The PDK used here is ASAP7 with modified .lib files: the timing, capacitance and power values were changed, while the .lef, .gds and wire RC files are unchanged. All results below are for the modified .lib, and differ from what the original PDK gives.

`config.mk`:
```
export PLATFORM = asap7
export DESIGN_NAME = core_sequencer
export DESIGN_NICKNAME = d
export VERILOG_FILES = /design/src/rtl/core_sequencer_pkg.sv /design/src/rtl/core_sequencer_brace_depth_counter.sv /design/src/rtl/core_sequencer.sv
export SDC_FILE = /design/constraint.sdc
export NUM_CORES = 1
export LEC_CHECK = 0
export BUFFER_PORTS_ARGS = -buffer_cell BUFx2_ASAP7_75t_R
export CORE_MARGIN = 1.2
export CORE_UTILIZATION = 47
export CORNER = WC
export DETAILED_ROUTE_END_ITERATION = 8
export PLACE_DENSITY = 0.75
export SYNTH_ARGS = -nofsm -noshare
export SYNTH_HDL_FRONTEND = slang
export SYNTH_SLANG_ARGS = --single-unit
export TNS_END_PERCENT = 1
export WC_NLDM_LIB_FILES = /design/modified/asap7sc7p5t_AO_RVT_SS_nldm_211120.lib /design/modified/asap7sc7p5t_INVBUF_RVT_SS_nldm_220122.lib /design/modified/asap7sc7p5t_OA_RVT_SS_nldm_211120.lib /design/modified/asap7sc7p5t_SIMPLE_RVT_SS_nldm_211120.lib /design/modified/asap7sc7p5t_SEQ_RVT_SS_nldm_220123.lib
```
`constraint.sdc`:
```
# times in ps, capacitances in fF
create_clock -name clk -period 952 [get_ports clk]
set_clock_uncertainty 5 [all_clocks]
set_input_delay 47.6 -clock clk [delete_from_list [all_inputs] [get_ports clk]]
set_output_delay 47.6 -clock clk [all_outputs]
set_load 0.5 [all_outputs]
```
`src/rtl/core_sequencer_pkg.sv`:
```
// Shared definitions for the core sequencer and the decode bundle.
// Execution-state and op-code encodings live here so both sides agree on them.
package core_sequencer_pkg;

  typedef enum logic [1:0] {
    CORE_S   = 2'd0,
    STALL_S  = 2'd1,
    BRANCH_S = 2'd2
  } core_state_t;

  typedef enum logic [2:0] {
    INC = 3'd0,
    DEC = 3'd1,
    PSH = 3'd2,
    POP = 3'd3,
    MVR = 3'd4,
    MVL = 3'd5,
    CBF = 3'd6,
    CBB = 3'd7
  } op_code_t;

  localparam int STALL_CNT_W = 4;

endpackage

```
`src/rtl/core_sequencer_brace_depth_counter.sv`:
```
// Saturating up/down brace-nesting counter with synchronous clear,
// zero flag and a sticky overflow flag raised when an increment hits saturation.
module brace_depth_counter #(
  parameter int DEPTH_W = 8
) (
  input  logic               clk,
  input  logic               rst_n,
  input  logic               en,
  input  logic               clr,
  input  logic               up,
  input  logic               down,
  output logic [DEPTH_W-1:0] depth,
  output logic               zero,
  output logic               overflow_err
);

  always_ff @(posedge clk or negedge rst_n) begin
    if (!rst_n) begin
      depth        <= '0;
      overflow_err <= 1'b0;
    end else if (clr) begin
      depth <= '0;
    end else if (en && up) begin
      // Saturated: hold the count and latch the error until reset.
      if (&depth) overflow_err <= 1'b1;
      else        depth        <= depth + 1'b1;
    end else if (en && down && (depth != '0)) begin
      depth <= depth - 1'b1;
    end
  end

  assign zero = (depth == '0);

endmodule

```
`src/rtl/core_sequencer.sv`:
```
// Execution-state sequencer: turns decode state/pc_write requests into
// cycle-accurate CORE/STALL/BRANCH sequencing and gates decode side effects.
module core_sequencer
  import core_sequencer_pkg::*;
#(
  parameter int DEPTH_W      = 8,
  parameter int STALL_CYCLES = 1
) (
  input  logic               clk,
  input  logic               rst_n,
  input  logic               instr_valid,
  input  logic [2:0]         instruction,
  input  logic [1:0]         req_state,
  input  logic               req_pc_write,
  output logic [1:0]         seq_state,
  output logic               core_en,
  output logic               pc_write,
  output logic [DEPTH_W-1:0] depth,
  output logic               overflow_err
);

  localparam logic [STALL_CNT_W-1:0] STALL_LOAD = STALL_CNT_W'(STALL_CYCLES - 1);

  core_state_t            state, state_nxt;
  logic [STALL_CNT_W-1:0] stall_cnt;
  logic                   stall_load, stall_dec;
  logic                   dc_en, dc_clr, dc_up, dc_down, dc_zero;
  logic                   core_en_c, pc_write_c;
  logic [DEPTH_W-1:0]     dc_depth;

  always_ff @(posedge clk or negedge rst_n) begin
    if (!rst_n) begin
      state     <= CORE_S;
      stall_cnt <= '0;
    end else begin
      state <= state_nxt;
      if (stall_load)     stall_cnt <= STALL_LOAD;
      else if (stall_dec) stall_cnt <= stall_cnt - 1'b1;
    end
  end

  always_comb begin
    state_nxt  = state;
    core_en_c  = 1'b0;
    pc_write_c = 1'b0;
    stall_load = 1'b0;
    stall_dec  = 1'b0;
    dc_clr     = 1'b0;
    dc_up      = 1'b0;
    dc_down    = 1'b0;
    case (state)
      CORE_S: begin
        core_en_c  = instr_valid;
        pc_write_c = instr_valid & req_pc_write;
        if (instr_valid) begin
          case (req_state)
            2'(STALL_S): begin
              state_nxt  = STALL_S;
              stall_load = 1'b1;
            end
            2'(BRANCH_S): begin
              state_nxt = BRANCH_S;
              dc_clr    = 1'b1;
            end
            default: state_nxt = CORE_S;
          endcase
        end
      end
      STALL_S: begin
        // The stalled instruction retires in the last stall cycle.
        pc_write_c = (stall_cnt == '0);
        if (stall_cnt == '0) state_nxt = CORE_S;
        else                 stall_dec = 1'b1;
      end
      BRANCH_S: begin
        pc_write_c = instr_valid;
        if (instr_valid) begin
          if (instruction == CBF) dc_up = 1'b1;
          if (instruction == CBB) begin
            if (dc_zero) begin
              state_nxt = CORE_S;
              dc_clr    = 1'b1;
            end else begin
              dc_down = 1'b1;
            end
          end
        end
      end
      default: state_nxt = CORE_S;
    endcase
  end

  assign dc_en = (state == BRANCH_S) & instr_valid;

  brace_depth_counter #(
    .DEPTH_W (DEPTH_W)
  ) u_depth (
    .clk          (clk),
    .rst_n        (rst_n),
    .en           (dc_en),
    .clr          (dc_clr),
    .up           (dc_up),
    .down         (dc_down),
    .depth        (dc_depth),
    .zero         (dc_zero),
    .overflow_err (overflow_err)
  );

  assign seq_state = state;
  assign depth     = (state == BRANCH_S) ? dc_depth : '0;
  assign core_en   = rst_n & core_en_c;
  assign pc_write  = rst_n & pc_write_c;

endmodule

```
`asap7_excerpts/config.mk`:
```
# From asap7/config.mk (excerpt)
# A value set with ?= is a default, which the design's own settings replace.
export DONT_USE_CELLS          = *x1p*_ASAP7* *xp*_ASAP7*
export DONT_USE_CELLS          += SDF* ICG*
export PLACE_DENSITY ?= 0.60
export MIN_ROUTING_LAYER       ?= M2
export MIN_CLK_ROUTING_LAYER   ?= M4
export MAX_ROUTING_LAYER       ?= M7
```
`asap7_excerpts/tech.lef`:
```
# From asap7/lef/asap7_tech_1x_201209.lef (excerpt)
LAYER M2
  TYPE ROUTING ;
  DIRECTION HORIZONTAL ;
  WIDTH 0.018 ;
  PITCH 0.045 0.036 ;
END M2
LAYER M3
  TYPE ROUTING ;
  DIRECTION VERTICAL ;
  PITCH 0.036 ;
  WIDTH 0.018 ;
END M3
LAYER M4
  TYPE ROUTING ;
  DIRECTION HORIZONTAL ;
  PITCH 0.048 ;
  WIDTH 0.024 ;
END M4
LAYER M5
  TYPE ROUTING ;
  DIRECTION VERTICAL ;
  PITCH 0.048 ;
  WIDTH 0.024 ;
END M5
LAYER M6
  TYPE ROUTING ;
  DIRECTION HORIZONTAL ;
  PITCH 0.064 ;
  WIDTH 0.032 ;
END M6
LAYER M7
  TYPE ROUTING ;
  DIRECTION VERTICAL ;
  PITCH 0.064 ;
  WIDTH 0.032 ;
  TYPE ROUTING ;
  DIRECTION VERTICAL ;
END M7
# From asap7/lef/asap7sc7p5t_28_R_1x_220121a.lef (excerpt)
SITE asap7sc7p5t
  CLASS CORE ;
  SIZE 0.054 BY 0.270 ;
END asap7sc7p5t
```
`asap7_excerpts/setRC.tcl`:
```
# From asap7/setRC.tcl (excerpt)
# Resistance in kohm and capacitance in fF, per um of wire. Final timing uses extracted values instead.
set_layer_rc -layer M2 -resistance 4.62311E-02 -capacitance 1.84542E-01
set_layer_rc -layer M3 -resistance 3.63251E-02 -capacitance 1.53955E-01
set_layer_rc -layer M4 -resistance 2.03083E-02 -capacitance 1.89434E-01
set_layer_rc -layer M5 -resistance 1.93005E-02 -capacitance 1.71593E-01
set_layer_rc -layer M6 -resistance 1.18619E-02 -capacitance 1.76146E-01
set_layer_rc -layer M7 -resistance 1.25311E-02 -capacitance 1.47030E-01
set_wire_rc -signal -resistance 3.23151E-02 -capacitance 1.73323E-01
set_wire_rc -clock -resistance 5.13971E-02 -capacitance 1.44549E-01
```
`asap7_excerpts/modified/cells.lib`:
```
/* modified .lib (not the original values) */
/* An excerpt, not the whole library; the values are the modified ones that the flow read. It holds,
   for a selection of cell families, the type with the most total area after synthesis (run 1). It
   also covers part of the worst setup path after synthesis (run 1). Delay tables are given for some
   arcs of that path, cut to the rows and columns near its slews and loads. Where several tables fit
   an arc's edges, the slowest sets its delay; tables that set no delay on this path are left out.
   The other tables are samples, cut to their first index points. Units and nominal conditions, the
   same in each file, are given once. Other cells, attributes and tables are omitted. */
/* /design/modified/asap7sc7p5t_AO_RVT_SS_nldm_211120.lib (modified) */
library (asap7sc7p5t_AO_RVT_SS_nldm_211120) {
  delay_model : table_lookup;
  capacitive_load_unit (1,ff);
  leakage_power_unit : "1pW";
  time_unit : "1ps";
  voltage_unit : "1V";
  nom_voltage : 0.63;
  lu_table_template (delay_template_7x7_x1) {
    variable_1 : input_net_transition;
    variable_2 : total_output_net_capacitance;
  }
  power_lut_template (power_template_7x7_x1) {
    variable_1 : input_transition_time;
    variable_2 : total_output_net_capacitance;
  }
  cell (AO21x1_ASAP7_75t_R) {
    area : 0.08748;
    leakage_power () {
      value : 2536.96;
    }
    pin (Y) {
      direction : output;
      function : "(A1 * A2) + (B)";
      internal_power () {
        related_pin : "B";
        when : "(!A1 * !A2)";
        rise_power (power_template_7x7_x1) {
          index_1 ("5, 10");
          index_2 ("0.72, 1.44, 2.88");
          values ( \
            "0.0660539, 0.0682208, 0.0698768", \
            "0.0641406, 0.0663913, 0.0682038" \
          );
        }
      }
    }
    pin (A1) {
      direction : input;
      capacitance : 0.493926;
    }
    pin (A2) {
      direction : input;
      capacitance : 0.507122;
    }
    pin (B) {
      direction : input;
      capacitance : 0.507975;
    }
  }
  cell (AOI21x1_ASAP7_75t_R) {
    area : 0.11664;
    pin (Y) {
      direction : output;
      function : "(!A1 * !B) + (!A2 * !B)";
      timing () {
        related_pin : "B";
        timing_sense : negative_unate;
        timing_type : combinational;
        when : "(A1 * !A2)";
        cell_fall (delay_template_7x7_x1) {
          index_1 ("10, 20, 40");
          index_2 ("0.36, 0.72, 1.44");
          values ( \
            "9.15687, 10.5795, 13.2547", \
            "12.1002, 13.9369, 16.9778", \
            "16.1947, 18.7823, 22.8584" \
          );
        }
      }
    }
    pin (A1) {
      direction : input;
      capacitance : 0.988272;
    }
    pin (A2) {
      direction : input;
      capacitance : 0.849938;
    }
    pin (B) {
      direction : input;
      capacitance : 1.0237;
    }
  }
}
/* /design/modified/asap7sc7p5t_INVBUF_RVT_SS_nldm_220122.lib (modified) */
library (asap7sc7p5t_INVBUF_RVT_SS_nldm_211120) {
  lu_table_template (delay_template_7x7_x1) {
    variable_1 : input_net_transition;
    variable_2 : total_output_net_capacitance;
  }
  cell (BUFx6f_ASAP7_75t_R) {
    area : 0.1458;
    leakage_power () {
      value : 8373.41;
    }
    pin (Y) {
      direction : output;
      function : "A";
      timing () {
        related_pin : "A";
        timing_sense : positive_unate;
        timing_type : combinational;
        cell_fall (delay_template_7x7_x1) {
          index_1 ("40, 80, 160");
          index_2 ("2.88, 5.76, 11.52");
          values ( \
            "41.399, 45.3516, 51.8662", \
            "53.152, 57.4018, 64.3051", \
            "68.6562, 73.3517, 80.7348" \
          );
        }
      }
    }
    pin (A) {
      direction : input;
      capacitance : 1.28713;
    }
  }
  cell (INVx1_ASAP7_75t_R) {
    area : 0.04374;
    leakage_power () {
      value : 1166.81;
    }
    pin (Y) {
      direction : output;
      function : "!A";
      timing () {
        related_pin : "A";
        timing_sense : negative_unate;
        timing_type : combinational;
        cell_rise (delay_template_7x7_x1) {
          index_1 ("5, 10");
          index_2 ("0.72, 1.44");
          values ( \
            "6.55778, 9.65138", \
            "7.72563, 10.8406" \
          );
        }
      }
    }
    pin (A) {
      direction : input;
      capacitance : 0.584554;
    }
  }
}
/* /design/modified/asap7sc7p5t_OA_RVT_SS_nldm_211120.lib (modified) */
library (asap7sc7p5t_OA_RVT_SS_nldm_211120) {
  lu_table_template (delay_template_7x7_x1) {
    variable_1 : input_net_transition;
    variable_2 : total_output_net_capacitance;
  }
  cell (OAI22x1_ASAP7_75t_R) {
    area : 0.1458;
    leakage_power () {
      value : 3372.78;
    }
    pin (Y) {
      direction : output;
      function : "(!A1 * !A2) + (!B1 * !B2)";
      timing () {
        related_pin : "B1";
        timing_sense : negative_unate;
        timing_type : combinational;
        when : "(A1 * A2 * !B2)";
        cell_rise (delay_template_7x7_x1) {
          index_1 ("10, 20");
          index_2 ("0.72, 1.44");
          values ( \
            "18.6946, 23.2786", \
            "21.2041, 25.7859" \
          );
        }
      }
    }
    pin (A1) {
      direction : input;
      capacitance : 0.927191;
    }
    pin (A2) {
      direction : input;
      capacitance : 1.0573;
    }
    pin (B1) {
      direction : input;
      capacitance : 0.846164;
    }
    pin (B2) {
      direction : input;
      capacitance : 0.976162;
    }
  }
}
/* /design/modified/asap7sc7p5t_SIMPLE_RVT_SS_nldm_211120.lib (modified) */
library (asap7sc7p5t_SIMPLE_RVT_SS_nldm_211120) {
  lu_table_template (delay_template_7x7_x1) {
    variable_1 : input_net_transition;
    variable_2 : total_output_net_capacitance;
  }
  power_lut_template (power_template_7x7_x1) {
    variable_1 : input_transition_time;
    variable_2 : total_output_net_capacitance;
  }
  cell (AND2x2_ASAP7_75t_R) {
    area : 0.08748;
    leakage_power () {
      value : 2168.12;
    }
    pin (Y) {
      direction : output;
      function : "(A * B)";
    }
    pin (A) {
      direction : input;
      capacitance : 0.51462;
    }
    pin (B) {
      direction : input;
      capacitance : 0.563946;
    }
  }
  cell (AND4x2_ASAP7_75t_R) {
    area : 0.11664;
    pin (Y) {
      direction : output;
      function : "(A * B * C * D)";
      timing () {
        related_pin : "C";
        timing_sense : positive_unate;
        timing_type : combinational;
        cell_rise (delay_template_7x7_x1) {
          index_1 ("80, 160, 320");
          index_2 ("1.44, 2.88");
          values ( \
            "80.0492, 89.1177", \
            "94.6513, 104.022", \
            "117.355, 127.268" \
          );
        }
      }
    }
    pin (A) {
      direction : input;
      capacitance : 0.634706;
    }
    pin (B) {
      direction : input;
      capacitance : 0.586667;
    }
    pin (C) {
      direction : input;
      capacitance : 0.582493;
    }
    pin (D) {
      direction : input;
      capacitance : 0.602817;
    }
  }
  cell (FAx1_ASAP7_75t_R) {
    area : 0.20412;
    leakage_power () {
      value : 2730.37;
    }
    pin (CON) {
      direction : output;
      function : "(!A * !B) + (!A * !CI) + (!B * !CI)";
      timing () {
        related_pin : "CI";
        timing_sense : negative_unate;
        timing_type : combinational;
        when : "(!A * B)";
        cell_rise (delay_template_7x7_x1) {
          index_1 ("20, 40");
          index_2 ("2.88, 5.76");
          values ( \
            "43.3388, 69.9098", \
            "47.7981, 74.2709" \
          );
        }
      }
    }
    pin (SN) {
      direction : output;
      function : "(A * B * !CI) + (A * !B * CI) + (!A * B * CI) + (!A * !B * !CI)";
    }
    pin (A) {
      direction : input;
      capacitance : 2.16903;
    }
    pin (B) {
      direction : input;
      capacitance : 2.3733;
    }
    pin (CI) {
      direction : input;
      capacitance : 1.80097;
    }
  }
  cell (NAND2x1_ASAP7_75t_R) {
    area : 0.08748;
    leakage_power () {
      value : 1305.47;
    }
    pin (Y) {
      direction : output;
      function : "(!A) + (!B)";
    }
    pin (A) {
      direction : input;
      capacitance : 0.860156;
    }
    pin (B) {
      direction : input;
      capacitance : 0.859733;
    }
  }
  cell (NAND2x2_ASAP7_75t_R) {
    area : 0.1458;
    pin (Y) {
      direction : output;
      function : "(!A) + (!B)";
      timing () {
        related_pin : "A";
        timing_sense : negative_unate;
        timing_type : combinational;
        cell_fall (delay_template_7x7_x1) {
          index_1 ("20, 40, 80");
          index_2 ("1.44, 2.88, 5.76");
          values ( \
            "8.98572, 11.1319, 15.0989", \
            "11.2144, 13.8081, 18.3196", \
            "14.2477, 17.6331, 23.2233" \
          );
        }
      }
    }
    pin (A) {
      direction : input;
      capacitance : 1.66583;
    }
    pin (B) {
      direction : input;
      capacitance : 1.77718;
    }
  }
  cell (NOR2x1_ASAP7_75t_R) {
    area : 0.08748;
    leakage_power () {
      value : 1325.48;
    }
    pin (Y) {
      direction : output;
      function : "(!A * !B)";
      timing () {
        related_pin : "A";
        timing_sense : negative_unate;
        timing_type : combinational;
        cell_rise (delay_template_7x7_x1) {
          index_1 ("5, 10");
          index_2 ("0.72, 1.44");
          values ( \
            "11.4347, 15.2477", \
            "12.773, 16.6143" \
          );
        }
      }
      internal_power () {
        related_pin : "B";
        rise_power (power_template_7x7_x1) {
          index_1 ("5, 10, 20");
          index_2 ("0.72, 1.44, 2.88");
          values ( \
            "0.153994, 0.156235, 0.157466", \
            "0.149865, 0.152554, 0.154803", \
            "0.146535, 0.148722, 0.152079" \
          );
        }
      }
    }
    pin (A) {
      direction : input;
      capacitance : 0.977813;
    }
    pin (B) {
      direction : input;
      capacitance : 0.99388;
    }
  }
  cell (OR3x1_ASAP7_75t_R) {
    area : 0.08748;
    leakage_power () {
      value : 1201.74;
    }
    pin (Y) {
      direction : output;
      function : "(A) + (B) + (C)";
    }
    pin (A) {
      direction : input;
      capacitance : 0.560163;
    }
    pin (B) {
      direction : input;
      capacitance : 0.521121;
    }
    pin (C) {
      direction : input;
      capacitance : 0.521652;
    }
  }
  cell (OR4x2_ASAP7_75t_R) {
    area : 0.11664;
    pin (Y) {
      direction : output;
      function : "(A) + (B) + (C) + (D)";
      timing () {
        related_pin : "C";
        timing_sense : positive_unate;
        timing_type : combinational;
        cell_fall (delay_template_7x7_x1) {
          index_1 ("10, 20, 40");
          index_2 ("2.88, 5.76");
          values ( \
            "94.2484, 108.099", \
            "96.5497, 110.397", \
            "100.657, 114.517" \
          );
        }
      }
    }
    pin (A) {
      direction : input;
      capacitance : 0.563453;
    }
    pin (B) {
      direction : input;
      capacitance : 0.517923;
    }
    pin (C) {
      direction : input;
      capacitance : 0.515504;
    }
    pin (D) {
      direction : input;
      capacitance : 0.533751;
    }
  }
  cell (TIEHIx1_ASAP7_75t_R) {
    area : 0.04374;
    leakage_power () {
      value : 1.36551;
    }
    pin (H) {
      direction : output;
      function : "1";
    }
  }
  cell (XNOR2x2_ASAP7_75t_R) {
    area : 0.16038;
    leakage_power () {
      value : 3640.76;
    }
    pin (Y) {
      direction : output;
      function : "(A * B) + (!A * !B)";
      timing () {
        related_pin : "B";
        timing_sense : positive_unate;
        timing_type : combinational;
        when : "A";
        cell_fall (delay_template_7x7_x1) {
          index_1 ("20, 40");
          index_2 ("1.44, 2.88, 5.76");
          values ( \
            "42.545, 48.0022, 56.8107", \
            "47.0723, 52.5109, 61.2828" \
          );
        }
      }
    }
    pin (A) {
      direction : input;
      capacitance : 1.17285;
    }
    pin (B) {
      direction : input;
      capacitance : 1.11643;
    }
  }
}
/* /design/modified/asap7sc7p5t_SEQ_RVT_SS_nldm_220123.lib (modified) */
library (asap7sc7p5t_SEQ_RVT_SS_nldm_220123) {
  lu_table_template (delay_template_7x7) {
    variable_1 : input_net_transition;
    variable_2 : total_output_net_capacitance;
  }
  power_lut_template (passive_power_template_7x1) {
    variable_1 : input_transition_time;
  }
  cell (DFFASRHQNx1_ASAP7_75t_R) {
    area : 0.37908;
    leakage_power () {
      value : 4965.44;
    }
    pin (QN) {
      direction : output;
      function : "IQN";
      timing () {
        related_pin : "CLK";
        timing_sense : non_unate;
        timing_type : rising_edge;
        cell_rise (delay_template_7x7) {
          index_1 ("5, 10");
          index_2 ("5.76, 11.52");
          values ( \
            "75.1836, 99.6232", \
            "76.3503, 100.792" \
          );
        }
      }
    }
    pin (CLK) {
      direction : input;
      capacitance : 0.499079;
      internal_power () {
        when : "(!D * !RESETN * !SETN * !QN)";
        rise_power (passive_power_template_7x1) {
          index_1 ("5, 10, 20");
          values ( \
            "0.137974, 0.136952, 0.135334" \
          );
        }
      }
    }
    pin (D) {
      direction : input;
      capacitance : 0.606983;
    }
    pin (RESETN) {
      direction : input;
      capacitance : 0.809629;
    }
    pin (SETN) {
      direction : input;
      capacitance : 1.18037;
    }
    ff (IQN,IQNN) {
      clear : "!SETN";
      clocked_on : "CLK";
      next_state : "!D";
      preset : "!RESETN";
    }
  }
}
```
The following results are with the modified .lib, not the original.
* Word-level counts from Yosys, hierarchy flattened
Cells that the tools add are included. W data, S select, Z words.
Cells by class: $add $sub $neg 3, mux-type cells 34, bitwise gates (word level) 5, equality and inequality tests 12, reduce and logical (&&, ||, !) cells 13
Operator list (number):
- $mux W8 | 5
- $mux W1 | 18
- $mux W2 | 5
- $ne A2 B2 Y1 const B | 5
- $reduce_and A10 Y1 | 1
- $add A8 B1 Y8 const B | 1
- $logic_not A8 Y1 | 1
- $mux W4 | 2
- $reduce_and A8 Y1 | 1
- $reduce_bool A8 Y1 | 1
- $sub A8 B1 Y8 const B | 1
- $eq A3 B3 Y1 const B | 2
- $pmux W2 S3 | 1
- $reduce_and A5 Y1 | 1
- $and A1 B1 Y1 | 4
- $eq A2 B1 Y1 const B | 2
- $eq A2 B2 Y1 const B | 2
- $logic_not A4 Y1 | 1
- $pmux W2 S2 | 1
- $sub A4 B1 Y4 const B | 1
- $logic_and A1 B1 Y1 | 3
- $ne A3 B3 Y1 const B | 1
- $pmux W1 S3 | 1
- $reduce_bool A3 Y1 | 1
- other kinds (5) | 5
Word-level totals: flip-flop bits (word level) 15, bits of input ports 9, output and inout bits 13

* Logic depth before layout (Yosys ltp)
Gate-level depths: netlist (run 1).
depth after elaboration 10, mapped depth 9, gate-level depth less buffers 8

* Hierarchy
From an unflattened synthesis (run 1), not the netlist that was laid out.
Second synthesis, totals: cells, all modules 142, area total of the unflattened synthesis 18.254 um^2
Modules (own cells, without submodules):
- brace_depth_counter | cells each 83, area each 10.687 um^2, times used 1
- core_sequencer | cells each 59, area each 7.567 um^2, times used 1

* Worst setup path before layout (run 1)
OpenSTA, ideal clock, no wires.
path type register to register, start register state[0] (netlist: seq_state[0]), end register u_depth.depth[4], data arrival time 448.4 ps, buffers on the path 1, data required time 921.7 ps, cell stages (with the launch flop) 9, setup slack 473.3 ps, cell sequence DFFASRHQNx1 > NAND2x2 > OR4x2 > BUFx6f > FAx1 > AND4x2 > AOI21x1 > XNOR2x2 > OAI22x1
Between the ends: longest elaborated chain between the ends 6
Ends and longest elaborated chain:
- from (decl) | line core_sequencer.sv:24 | core_state_t state, state_nxt;
- from (signal assigned) | line core_sequencer.sv:36 | state <= state_nxt;
- $eq A2 B2 Y1 | line core_sequencer.sv:51, core_sequencer.sv:93
- $and A1 B1 Y1 or $mux W1 (tied branches) | line core_sequencer.sv:93, core_sequencer.sv:51
- $logic_and A1 B1 Y1 (2 in series) | line core_sequencer_brace_depth_counter.sv:27 | end else if (en && down && (depth != '0)) begin
- $reduce_bool A3 Y1 (no line)
- $reduce_and A2 Y1 (no line)
- to (signal assigned) | line core_sequencer_brace_depth_counter.sv:26 | else depth <= depth + 1'b1;
- to (signal assigned) | line core_sequencer_brace_depth_counter.sv:28 | depth <= depth - 1'b1;
- to (decl) | line core_sequencer_brace_depth_counter.sv:12 | output logic [DEPTH_W-1:0] depth,
Parallel ways exist; a longest one is shown, timed or not. A chain may end at the register's enable or synchronous reset.

* Final worst setup path (run 1)
Same ends and word-level chain as after synthesis.

* Cells and area after synthesis (run 1), for the excerpt's cell types
Cells by type:
- DFFASRHQNx1 | number 15, area of all instances 5.686 um^2
- NOR2x1 | number 11, area of all instances 0.962 um^2
- AO21x1 | number 10, area of all instances 0.875 um^2
- OAI22x1 | number 5, area of all instances 0.729 um^2
- AND2x2 | number 8, area of all instances 0.700 um^2
- NAND2x1 | number 8, area of all instances 0.700 um^2
- AOI21x1 | number 5, area of all instances 0.583 um^2
- INVx1 | number 11, area of all instances 0.481 um^2
- XNOR2x2 | number 3, area of all instances 0.481 um^2
- BUFx6f | number 3, area of all instances 0.437 um^2
- OR3x1 | number 5, area of all instances 0.437 um^2
- OR4x2 | number 2, area of all instances 0.233 um^2
- FAx1 | number 1, area of all instances 0.204 um^2
- NAND2x2 | number 1, area of all instances 0.146 um^2
- AND4x2 | number 1, area of all instances 0.117 um^2
- TIEHIx1 | number 1, area of all instances 0.044 um^2
- types not in the excerpt (16) | number 32, area of all instances 3.922 um^2
- all cells | number 122, area of all instances 16.738 um^2

* Slew, load and delay along the worst setup path after synthesis (run 1)
OpenSTA, ideal clock, no wires.
Start of the path: path type register to register, clock arrival at the launching flip-flop 0.0 ps
Arcs:
- DFFASRHQNx1 | pins CLK->QN, edge in and out rise->rise, slew at the input 0.0 ps, load capacitance 5.90 fF, arc delay 74.6 ps, arrival at the output 74.6 ps
- NAND2x2 | pins A->Y, edge in and out rise->fall, slew at the input 64.7 ps, load capacitance 2.05 fF, arc delay 14.4 ps, arrival at the output 89.0 ps
- OR4x2 | pins C->Y, edge in and out fall->fall, slew at the input 13.6 ps, load capacitance 3.46 fF, arc delay 97.9 ps, arrival at the output 186.9 ps
- BUFx6f | pins A->Y, edge in and out fall->fall, slew at the input 47.3 ps, load capacitance 8.88 fF, arc delay 51.1 ps, arrival at the output 238.0 ps
- FAx1 | pins CI->CON, edge in and out fall->rise, slew at the input 26.7 ps, load capacitance 3.70 fF, arc delay 52.3 ps, arrival at the output 290.3 ps
- AND4x2 | pins C->Y, edge in and out rise->rise, slew at the input 96.8 ps, load capacitance 1.02 fF, arc delay 80.5 ps, arrival at the output 370.8 ps
- AOI21x1 | pins B->Y, edge in and out rise->fall, slew at the input 29.9 ps, load capacitance 1.01 fF, arc delay 17.8 ps, arrival at the output 388.6 ps
- XNOR2x2 | pins B->Y, edge in and out fall->fall, slew at the input 20.3 ps, load capacitance 0.84 fF, arc delay 40.4 ps, arrival at the output 428.9 ps
- OAI22x1 | pins B1->Y, edge in and out fall->rise, slew at the input 16.0 ps, load capacitance 0.61 fF, arc delay 19.5 ps, arrival at the output 448.4 ps
At the end point: data arrival time 448.4 ps, data required time 921.7 ps, setup slack 473.3 ps

The following results are with the modified .lib, not the original.
==> flow_summary.json, run 1 <==
{
  "path_max_fanout": 13,
  "initial_core_util": 0.502,
  "dieArea_um2": 70.0,
  "hold_viol_final": 0,
  "holdCritPathClass": "primary input to flop",
  "ios": 22,
  "cts_tree": "done",
  "setup_viol": 0,
  "netlist_instances": 122,
  "grt_pass1_wl_um": 482,
  "path_class": "flop to flop",
  "routed-wl-m3_um": 141,
  "dp_slack_ps": 455,
  "ant_nets": 0,
  "nFillCells": 196,
  "layout-drive-gt1-share": 0.354,
  "die_h_um": 8.37,
  "vias_per_cell": 6.04,
  "fmax_ghz": 1.99,
  "clock_sinks": 15,
  "cts-buffers-inserted": 3,
  "synth_ff_type": "DFFASRHQNx1",
  "maxCapViolations": 0,
  "layout_min_cycle_time_ps": 504,
  "status": "finished clean",
  "vdd_drop_max_v": 0.00209,
  "synth_area_per_cell_um2": 0.137,
  "post_drt_wl_per_cell_um": 1.47,
  "cts_max_path_buffers": 2,
  "p_leak_uw": 0.259,
  "n_antenna_cell": 0,
  "timing.final.ws_setup_ps": 448,
  "chipWidth_um": 8.37,
  "routed_wl_um": 294,
  "ys_ff_latch": 15,
  "overflow": 0,
  "vias": 1207,
  "ys_async_sr_fraction": 1.00,
  "p_per_area_nw_per_um2": 3900,
  "ys_warn_count": 1,
  "clk_pin_slew_worst_paths_ps": 54,
  "multi_input_area_um2": 9.65,
  "place_hpwl_um": 234,
  "grt_pass1_vias": 1114,
  "m4WireLength_um": 25,
  "endpoint_kind": "flop",
  "final_core_util": 0.589,
  "fin_nets": 169,
  "h-tree-depth": 1,
  "synth_cell_types": 32,
  "seqCellArea_um2": 5.69,
  "ctsResizeCount": 0,
  "placed_area_um2": 19.2,
  "slew_viol_final": 0,
  "arrival_ps": 556,
  "grt_max_degree": 18,
  "crit_required_ps": 1004,
  "fp.coreArea_um2": 33.4,
  "tightest_slew_ps": 146,
  "synthToLayoutAreaGrowth_pct": 17.5,
  "drtIter0Drc": 21,
  "m2Wirelength_um": 109,
  "rsz0062_at_grt": "no",
  "grt_usage": 0.0543,
  "gp_congestion": 0.451,
  "period_share": 0.529,
  "netlist_area_um2": 16.7,
  "std_cell_rows": 21,
  "cts-root-buf": "BUFx2",
  "insertion_delay_ps": 79,
  "drt_pass1_iterations": 3,
  "drc": 0,
  "tns_ps": 0,
  "place.port_buffers": 21,
  "critical_path.startpoint_type": "flop",
  "final_area_um2": 19.7,
  "timing.slew.headroom": 0.543,
  "ys_seq_area_frac": 0.340
}
[layer usage]
layer  vias to the layer above  global-route usage  share of wire
M5                           0              0.0249          0.065
M1                         475                   -              -
M3                          70               0.104           0.48
M2                         642               0.122           0.37
M7                           -                   0              0
M6                           0                   0              0
M4                          20              0.0162          0.085
[Yosys cell counts, types with 2 or more instances]
library cell	n	share of area
AO21x1	10	0.052
OR3x1	5	0.026
XNOR2x2	3	0.029
OR4x1	2	0.012
DFFASRHQNx1	15	0.34
OR2x2	2	0.010
BUFx6f	3	0.026
AND2x2	8	0.042
AND5x1	2	0.014
OA21x2	5	0.030
NAND2x1	8	0.042
OR4x2	2	0.014
NOR2x1	11	0.057
OAI22x1	5	0.044
XOR2x2	3	0.029
AND4x1	2	0.012
INVx1	11	0.029
AND3x1	7	0.037
AOI21x1	5	0.035
[through the flow]
| step | std cells | total power [µW] | hold WS [ps] |
|---|---|---|---|
| global route | 200 | 80.5 | 1.21 |
| floorplan | 136 | 65.8 | 24.8 |
| detailed placement | 194 | 68.0 | 63.7 |
| CTS | 199 | 76.8 | 0.129 |
| finish | 200 | 76.7 | 1.35 |
| global placement | 194 | 67.4 | 62.2 |
[flip-flops by register name (all words and copies together), names as in the netlist]
signal / count
seq_state: 2
stall_cnt: 4
u_depth.depth: 8
u_depth.overflow_err: 1
[power breakdown]
group	switching, µW	leakage, µW	internal (µW)
Sequential	9.63	0.0371	12.0
Combinational	21.2	0.216	24.8
Clock	5.30	0.00558	3.52
[path summary, 6_finish.rpt]
kind / from / endpoint / slack (ps) / cells after the start
max: seq_state[0] / u_depth.depth[4] / 448 / 7
min: req_state[1] / seq_state[1] / 1 / 3
max reg2reg: seq_state[0] / u_depth.depth[4] / 448 / 7
min in group asynchronous: rst_n / u_depth.depth[6] / 28 / 2
max in group asynchronous: rst_n / stall_cnt[3] / 882 / 2
min reg2reg: u_depth.depth[1] / u_depth.depth[1] / 63 / 1
[cell type report]
| cell class | instances | area share |
|---|---|---|
| multi-input cells | 90 | 0.491 |
| flip-flops and latches | 15 | 0.289 |
| repair buffers | 23 | 0.0852 |
| well taps | 42 | 0.0623 |
| tie cells | 15 | 0.0334 |
| inverters | 11 | 0.0245 |
| clock buffers | 4 | 0.0148 |
[worst max-delay path, cell delays in order (launching register included)]
cell and delay [ps]:
DFFASRHQNx1 90, NAND2x2 16, OR4x2 132, FAx1 73
AND4x2 84, AOI21x1 18, XNOR2x2 42, OAI22x1 20
[placed cells by master, fill, tap and decap left out]
cell	instances
AOI21x1	5
XOR2x2	3
OA21x2	5
FAx1	1
NOR3x1	1
OAI21x1	1
NAND2x1	8
AOI211x1	1
OR2x2	2
AND5x1	2
OR3x1	5
AO211x2	1
TIEHIx1	15
OR5x2	1
NOR2x1	11
BUFx2	27
AND2x4	1
XNOR2x2	3
INVx1	11
NAND2x2	1
OR4x1	2
AND3x1	7
OR4x2	2
DFFASRHQNx1	15
AND3x2	1
AND4x2	1
OAI22x1	5
AND4x1	2
AND2x2	8
AO21x1	10
[kinds of logic (layout without fill, tap and decap cells)]
family / after synthesis / count (layout) / share of synthesized area
AO/OA/AOI/OAI: 28 / 28 / 0.193
other: 1 / 15 / 0.00261
XOR/XNOR: 6 / 6 / 0.0575
AND/OR/NAND/NOR: 55 / 55 / 0.314
adder cells (fa/ha/maj): 1 / 1 / 0.0122
flip-flops: 15 / 15 / 0.340
buffers and inverters: 16 / 38 / 0.0810
[repair_timing]
action,4_1_cts,5_1_grt
setup buffers,0,0
hold buffers,1,1
hold endpoints to repair,1,1
Power figures use the tool's default switching activity.
==> run 2, diff against run 1 <==
--- a/config.mk
+++ b/config.mk
@@ -5,12 +5,13 @@
 export SDC_FILE = /design/constraint.sdc
 export NUM_CORES = 1
 export LEC_CHECK = 0
+export ABC_AREA = 1
 export BUFFER_PORTS_ARGS = -buffer_cell BUFx2_ASAP7_75t_R
 export CORE_MARGIN = 1.2
 export CORE_UTILIZATION = 47
 export CORNER = WC
 export DETAILED_ROUTE_END_ITERATION = 8
-export PLACE_DENSITY = 0.75
+export PLACE_DENSITY = 0.76
 export SYNTH_ARGS = -nofsm -noshare
 export SYNTH_HDL_FRONTEND = slang
 export SYNTH_SLANG_ARGS = --single-unit
==> constraint.sdc (replaced) <==
# times in ps, capacitances in fF
create_clock -name clk -period 450 [get_ports clk]
set_clock_uncertainty 5 [all_clocks]
set_input_delay 22.5 -clock clk [delete_from_list [all_inputs] [get_ports clk]]
set_output_delay 22.5 -clock clk [all_outputs]
set_load 0.5 [all_outputs]
The following results are with the modified .lib, not the original.
==> run 2 against run 1 <==
Clock power is 110% higher. Design area is 39% higher. Routed wire length is 29% higher. Sequential cell count stayed put. Maximum frequency is 35% higher. Combinational power grew to 4.6 times the previous value. Global-route usage is 0.35 points higher. Sequential share of layout area is 8.1 points lower. Critical endpoint is now u_depth.depth[5]. Largest power group unchanged.
==> flow_summary.json, run 2 <==
{
  "path_max_fanout": 12,
  "vias_per_cell": 5.31,
  "post-cts-setup-buffers": 0,
  "ys_seq_area_frac": 0.244,
  "std_cell_rows": 25,
  "initial_core_util": 0.495,
  "synth-simple-area-share": 0.507,
  "h-tree-depth": 1,
  "ys_ff_latch": 15,
  "cts_max_path_buffers": 2,
  "gp_congestion": 0.522,
  "ys_async_sr_fraction": 1.00,
  "final_area_um2": 27.3,
  "p_per_area_nw_per_um2": 10100,
  "netlist_instances": 195,
  "fin_nets": 250,
  "tightest_slew_ps": 135,
  "chipWidth_um": 9.44,
  "synth_top_area_frac": 0.244,
  "n_antenna_cell": 0,
  "grt_pass1_wl_um": 663,
  "ctsResizeCount": 0,
  "grt_usage": 0.0578,
  "path_class": "flop to flop",
  "stdcell_count": 289,
  "hold_viol_final": 0,
  "arrival_ps": 429,
  "largest_reg_flops": 8,
  "synth_ff_type": "DFFASRHQNx1",
  "placed_area_um2": 26.5,
  "die_h_um": 9.44,
  "post_drt_wl_per_cell_um": 1.31,
  "whs_ps": 13.8,
  "clock_sinks": 15,
  "nFillCells": 279,
  "synth_cell_types": 26,
  "critical_path.startpoint_type": "flop",
  "synthAdderAreaFrac": 0.00877,
  "ys_warn_count": 1,
  "worstRegToRegCells": 11,
  "final_cell_mix": "NAND2x1 (56), INVx1 (45), BUFx2 (31), NAND2x2 (16), NAND3x1 (16)",
  "routed_wl_um": 378,
  "vdd_drop_max_v": 0.00229,
  "ant_nets": 0,
  "grt_pass1_vias": 1500,
  "place_hpwl_um": 309,
  "status": "finished clean",
  "ys_top_cells_by_count": "NAND2x1 (56), INVx1 (45), NAND2x2 (16), NAND3x1 (16), DFFASRHQNx1 (15)",
  "whs_path_depth": 6,
  "maxCapViolations": 0,
  "cts_hold_buf": 7,
  "clk_pin_slew_worst_paths_ps": 59,
  "fp.coreArea_um2": 47.0,
  "tns_ps": 0,
  "drc": 0,
  "ios": 22,
  "synthToLayoutAreaGrowth_pct": 17.2,
  "layout-drive-gt1-share": 0.259,
  "place.port_buffers": 21,
  "timing.slew.headroom": 0.577,
  "crit_required_ps": 506,
  "synth_comb_area_leader": "simple AND/OR/NAND/NOR gates",
  "rsz0062_at_grt": "no",
  "ys_top_cells_by_area": "DFFASRHQNx1 (24%), NAND2x1 (21%), NAND3x1 (11%)",
  "period_share": 0.829,
  "synth_xor_area_frac": 0.0282,
  "dieArea_um2": 89.0,
  "overflow": 0,
  "cts-buffers-inserted": 3,
  "setup_viol": 0,
  "slew_viol_final": 0,
  "synth_area_per_cell_um2": 0.119,
  "insertion_delay_ps": 81,
  "vias": 1534,
  "cts_tree": "done",
  "cts-root-buf": "BUFx2",
  "layout.cells.most_common": "NAND2x1",
  "dp_cells": 278,
  "fmax_ghz": 2.68,
  "holdCritPathClass": "primary input to flop",
  "endpoint_kind": "flop",
  "synthMostInstantiatedCell": "NAND2x1",
  "drtIter0Drc": 4,
  "regMostFlops": "u_depth.depth",
  "p_leak_uw": 0.384,
  "yosysTopAreaCell": "DFFASRHQNx1",
  "synth_compound_area_frac": 0.0977,
  "layout_min_cycle_time_ps": 373,
  "netlist_area_um2": 23.3,
  "grt_max_degree": 17,
  "drt_pass1_iterations": 2
}
## run 2: cell count changes in the layout (fill, tap and decap cells not counted), sizes merged, moves of 8 or more
cell	delta
AND2	-8
NAND2	+63
INV	+39
OAI21	+11
NAND3	+18
## run 2: path summary, 6_finish.rpt
kind | startpoint | to | slack [ps]
setup / recovery | seq_state[0] | u_depth.depth[5] | 77
hold / removal | instr_valid | u_depth.depth[2] | 14
setup reg to reg | seq_state[0] | u_depth.depth[5] | 77
hold reg to reg | u_depth.overflow_err | u_depth.overflow_err | 42
max in group asynchronous | rst_n | stall_cnt[2] | 316
min in group asynchronous | rst_n | seq_state[0] | 25
## run 2: stage by stage
step           utilization  setup slack [ps]  total power [µW]
2_1_floorplan            -               105               236
3_5_place_dp         0.563              88.2               258
6_report             0.580              77.1               276
5_1_grt              0.580              58.9               294
4_1_cts              0.580              78.3               279
3_3_place_gp         0.563              97.0               256
## run 2: metal layers
| layer | global-route usage | wire (µm) | vias up |
|---|---|---|---|
| M5 | 0.0191 | 13 | 0 |
| M3 | 0.113 | 182 | 60 |
| M6 | 0 | 0 | 0 |
| M4 | 0.0143 | 28 | 11 |
| M1 | - | - | 645 |
| M2 | 0.133 | 154 | 818 |
| M7 | 0 | 0 | - |
## run 2: final cells by class
type | instances | area [µm²] | share of cell area
Tie cell | 15 | 0.656 | 0.0241
Clock inverter | 1 | 0.0729 | 0.00267
Sequential cell | 15 | 5.69 | 0.209
Clock buffer | 3 | 0.219 | 0.00802
Tap cell | 50 | 1.46 | 0.0535
Timing Repair Buffer | 28 | 2.04 | 0.0749
Inverter | 49 | 2.20 | 0.0807
Multi-Input combinational cell | 128 | 14.9 | 0.548
## run 2: cells by family after synthesis
family	Yosys count
buffers and inverters	51
adders and majority gates	1
AOI/OAI and AO/OA	20
other	1
and+or+nand+nor	103
DFF	15
xor gates and xnor gates	4
## run 2: report_power, final
group          switching, µW  internal, µW
logic                    141          71.8
registers               16.2          28.4
clock network           12.0          6.24
total                    169           106
## run 2: critical path, cell delays in order (launching register included)
cell and delay, ps:
DFFASRHQNx1 79, NAND2x1 31, NOR2x2 36, NAND2x2 53, INVx1 29, OAI21x1 36
INVx1 15, OAI21x1 23, INVx1 12, NAND2x1 11, NAND3x1 11, NAND2x2 9
==> run 3, diff against run 2 <==
--- a/config.mk
+++ b/config.mk
@@ -11,7 +11,7 @@
 export CORE_UTILIZATION = 47
 export CORNER = WC
 export DETAILED_ROUTE_END_ITERATION = 8
-export PLACE_DENSITY = 0.76
+export PLACE_DENSITY = 0.73
 export SYNTH_ARGS = -nofsm -noshare
 export SYNTH_HDL_FRONTEND = slang
 export SYNTH_SLANG_ARGS = --single-unit
==> constraint.sdc (replaced) <==
# times in ps, capacitances in fF
create_clock -name clk -period 380 [get_ports clk]
set_clock_uncertainty 5 [all_clocks]
set_input_delay 19 -clock clk [delete_from_list [all_inputs] [get_ports clk]]
set_output_delay 19 -clock clk [all_outputs]
set_load 0.5 [all_outputs]
The following results are with the modified .lib, not the original.
==> run 3 against run 2 <==
Sequential share of layout area fell by 0.25 points. Routed wire length increased by 1.9%. Power rose by 21%. Design area up 1.2%. Final cell count increased by 1.4%. Highest routed layer unchanged. Global-route usage rose by 0.082 points. Via count is 0.85% lower. Hold slack improved by 0.19 ps. Largest power group unchanged. Register-to-register slack lost 39 ps. Worst setup slack got worse by 40 ps.
==> flow_summary.json, run 3 (synthesis results as in run 2) <==
{
  "crit_buf_inv": 5,
  "cts_tree": "done",
  "drtIter0Drc": 37,
  "fp.coreArea_um2": 47.0,
  "holdCritPathClass": "primary input to flop",
  "place_hpwl_um": 319,
  "critical_path.startpoint_type": "flop",
  "p_leak_uw": 0.396,
  "std_cell_rows": 25,
  "arrival_ps": 319,
  "path_max_fanout": 8,
  "hold_viol_final": 0,
  "dp_slack_ps": 44.1,
  "drc": 0,
  "die_h_um": 9.44,
  "cts-buffers-inserted": 3,
  "fin_nets": 254,
  "place.port_buffers": 21,
  "layout_min_cycle_time_ps": 343,
  "cts-root-buf": "BUFx2",
  "timing.final.ws_setup_ps": 37.4,
  "maxCapViolations": 0,
  "synthToLayoutAreaGrowth_pct": 18.6,
  "ctsResizeCount": 0,
  "layout-drive-gt1-share": 0.272,
  "clock_sinks": 15,
  "status": "finished clean",
  "path_class": "flop to output pin",
  "endpoint_kind": "output pin",
  "clk_pin_slew_worst_paths_ps": 63,
  "gp_congestion": 0.520,
  "routed_wl_um": 385,
  "grt_pass1_vias": 1521,
  "path_cells": "INVx2 > NAND2x1 > INVx2 > BUFx2 > NAND2x1 > INVx1 > BUFx2",
  "drt_pass1_iterations": 3,
  "crit_family": "buffers and inverters",
  "period_share": 0.902,
  "chipWidth_um": 9.44,
  "post_drt_wl_per_cell_um": 1.31,
  "post-cts-setup-buffers": 0,
  "overflow": 0,
  "vias_per_cell": 5.19,
  "cts_max_path_buffers": 2,
  "regMostFlops": "u_depth.depth",
  "grt_pass1_wl_um": 676,
  "tns_ps": 0,
  "initial_core_util": 0.495,
  "h-tree-depth": 1,
  "slew_viol_final": 0,
  "ios": 22,
  "n_antenna_cell": 0,
  "vdd_drop_max_v": 0.00251,
  "crit_path_max_incr_delay_ps": 82,
  "whs_ps": 14.0,
  "critPathSlowestCell": "DFFASRHQNx1",
  "tightest_slew_ps": 143,
  "p_per_area_nw_per_um2": 12100,
  "largest_reg_flops": 8,
  "setup_viol": 0,
  "dieArea_um2": 89.0,
  "final_cell_mix": "NAND2x1 (56), INVx1 (45), BUFx2 (34), NAND2x2 (16), NAND3x1 (16)",
  "ant_nets": 0,
  "layout.cells.most_common": "NAND2x1",
  "worst-r2r-setup-slack_ps": 38,
  "cts_hold_buf": 7,
  "crit_required_ps": 356,
  "vias": 1521,
  "insertion_delay_ps": 82,
  "rsz0062_at_grt": "no",
  "timing.slew.headroom": 0.554,
  "fmax_ghz": 2.92,
  "grt_max_degree": 16,
  "grt_usage": 0.0586
}
==> run 3: changes by cell type in the layout (fill, tap and decap cells not counted), sizes merged <==
cell and change:
BUF +4
==> run 3: stage by stage <==
stage	cell area (µm²)	cells	total power, µW	util
2_1_floorplan	23.9	209	280	-
3_3_place_gp	26.8	282	307	0.570
3_5_place_dp	26.8	282	310	0.570
4_1_cts	27.6	293	336	0.587
5_1_grt	27.6	293	355	0.587
6_report	27.6	293	334	0.587
==> run 3: worst reg2reg max path, delay by kind of cell (launching register included) <==
kind                   cells  stage delay (ps)
DFF                        1               78
buffers and inverters      3               89
and+or+nand+nor            8              141
AOI/OAI and AO/OA          1               15
==> run 3: where the power goes <==
group	switching, µW	internal (µW)	total, µW	leakage (µW)
clock network	14.6	7.42	22.1	0.00594
registers	17.9	33.6	51.5	0.0378
logic	171	89.2	261	0.352
total	204	130	334	0.396
==> run 3: path summary, 6_finish.rpt <==
check,from,to,depth (start not counted)
max,seq_state[1],depth[5],7
min,instruction[0],u_depth.depth[3],6
max reg2reg,seq_state[0],u_depth.depth[5],12
min reg2reg,u_depth.overflow_err,u_depth.overflow_err,1
max in group asynchronous,rst_n,u_depth.depth[0],3
min in group asynchronous,rst_n,u_depth.depth[6],3
==> run 3: layout make-up <==
class	count	area (µm²)
clock buffer	3	0.219
clock inverter	1	0.0729
fill	285	19.4
inverter	49	2.20
multi-input combinational	128	14.9
sequential	15	5.69
tap	50	1.46
tie	15	0.656
timing repair buffer	32	2.38
==> run 3: routing by layer <==
layer,up-vias,routed length [µm],global-route usage
M1,652,-,-
M2,811,155,0.135
M3,46,192,0.118
M4,12,23,0.0110
M5,0,13,0.0191
M6,0,0,0
M7,-,0,0
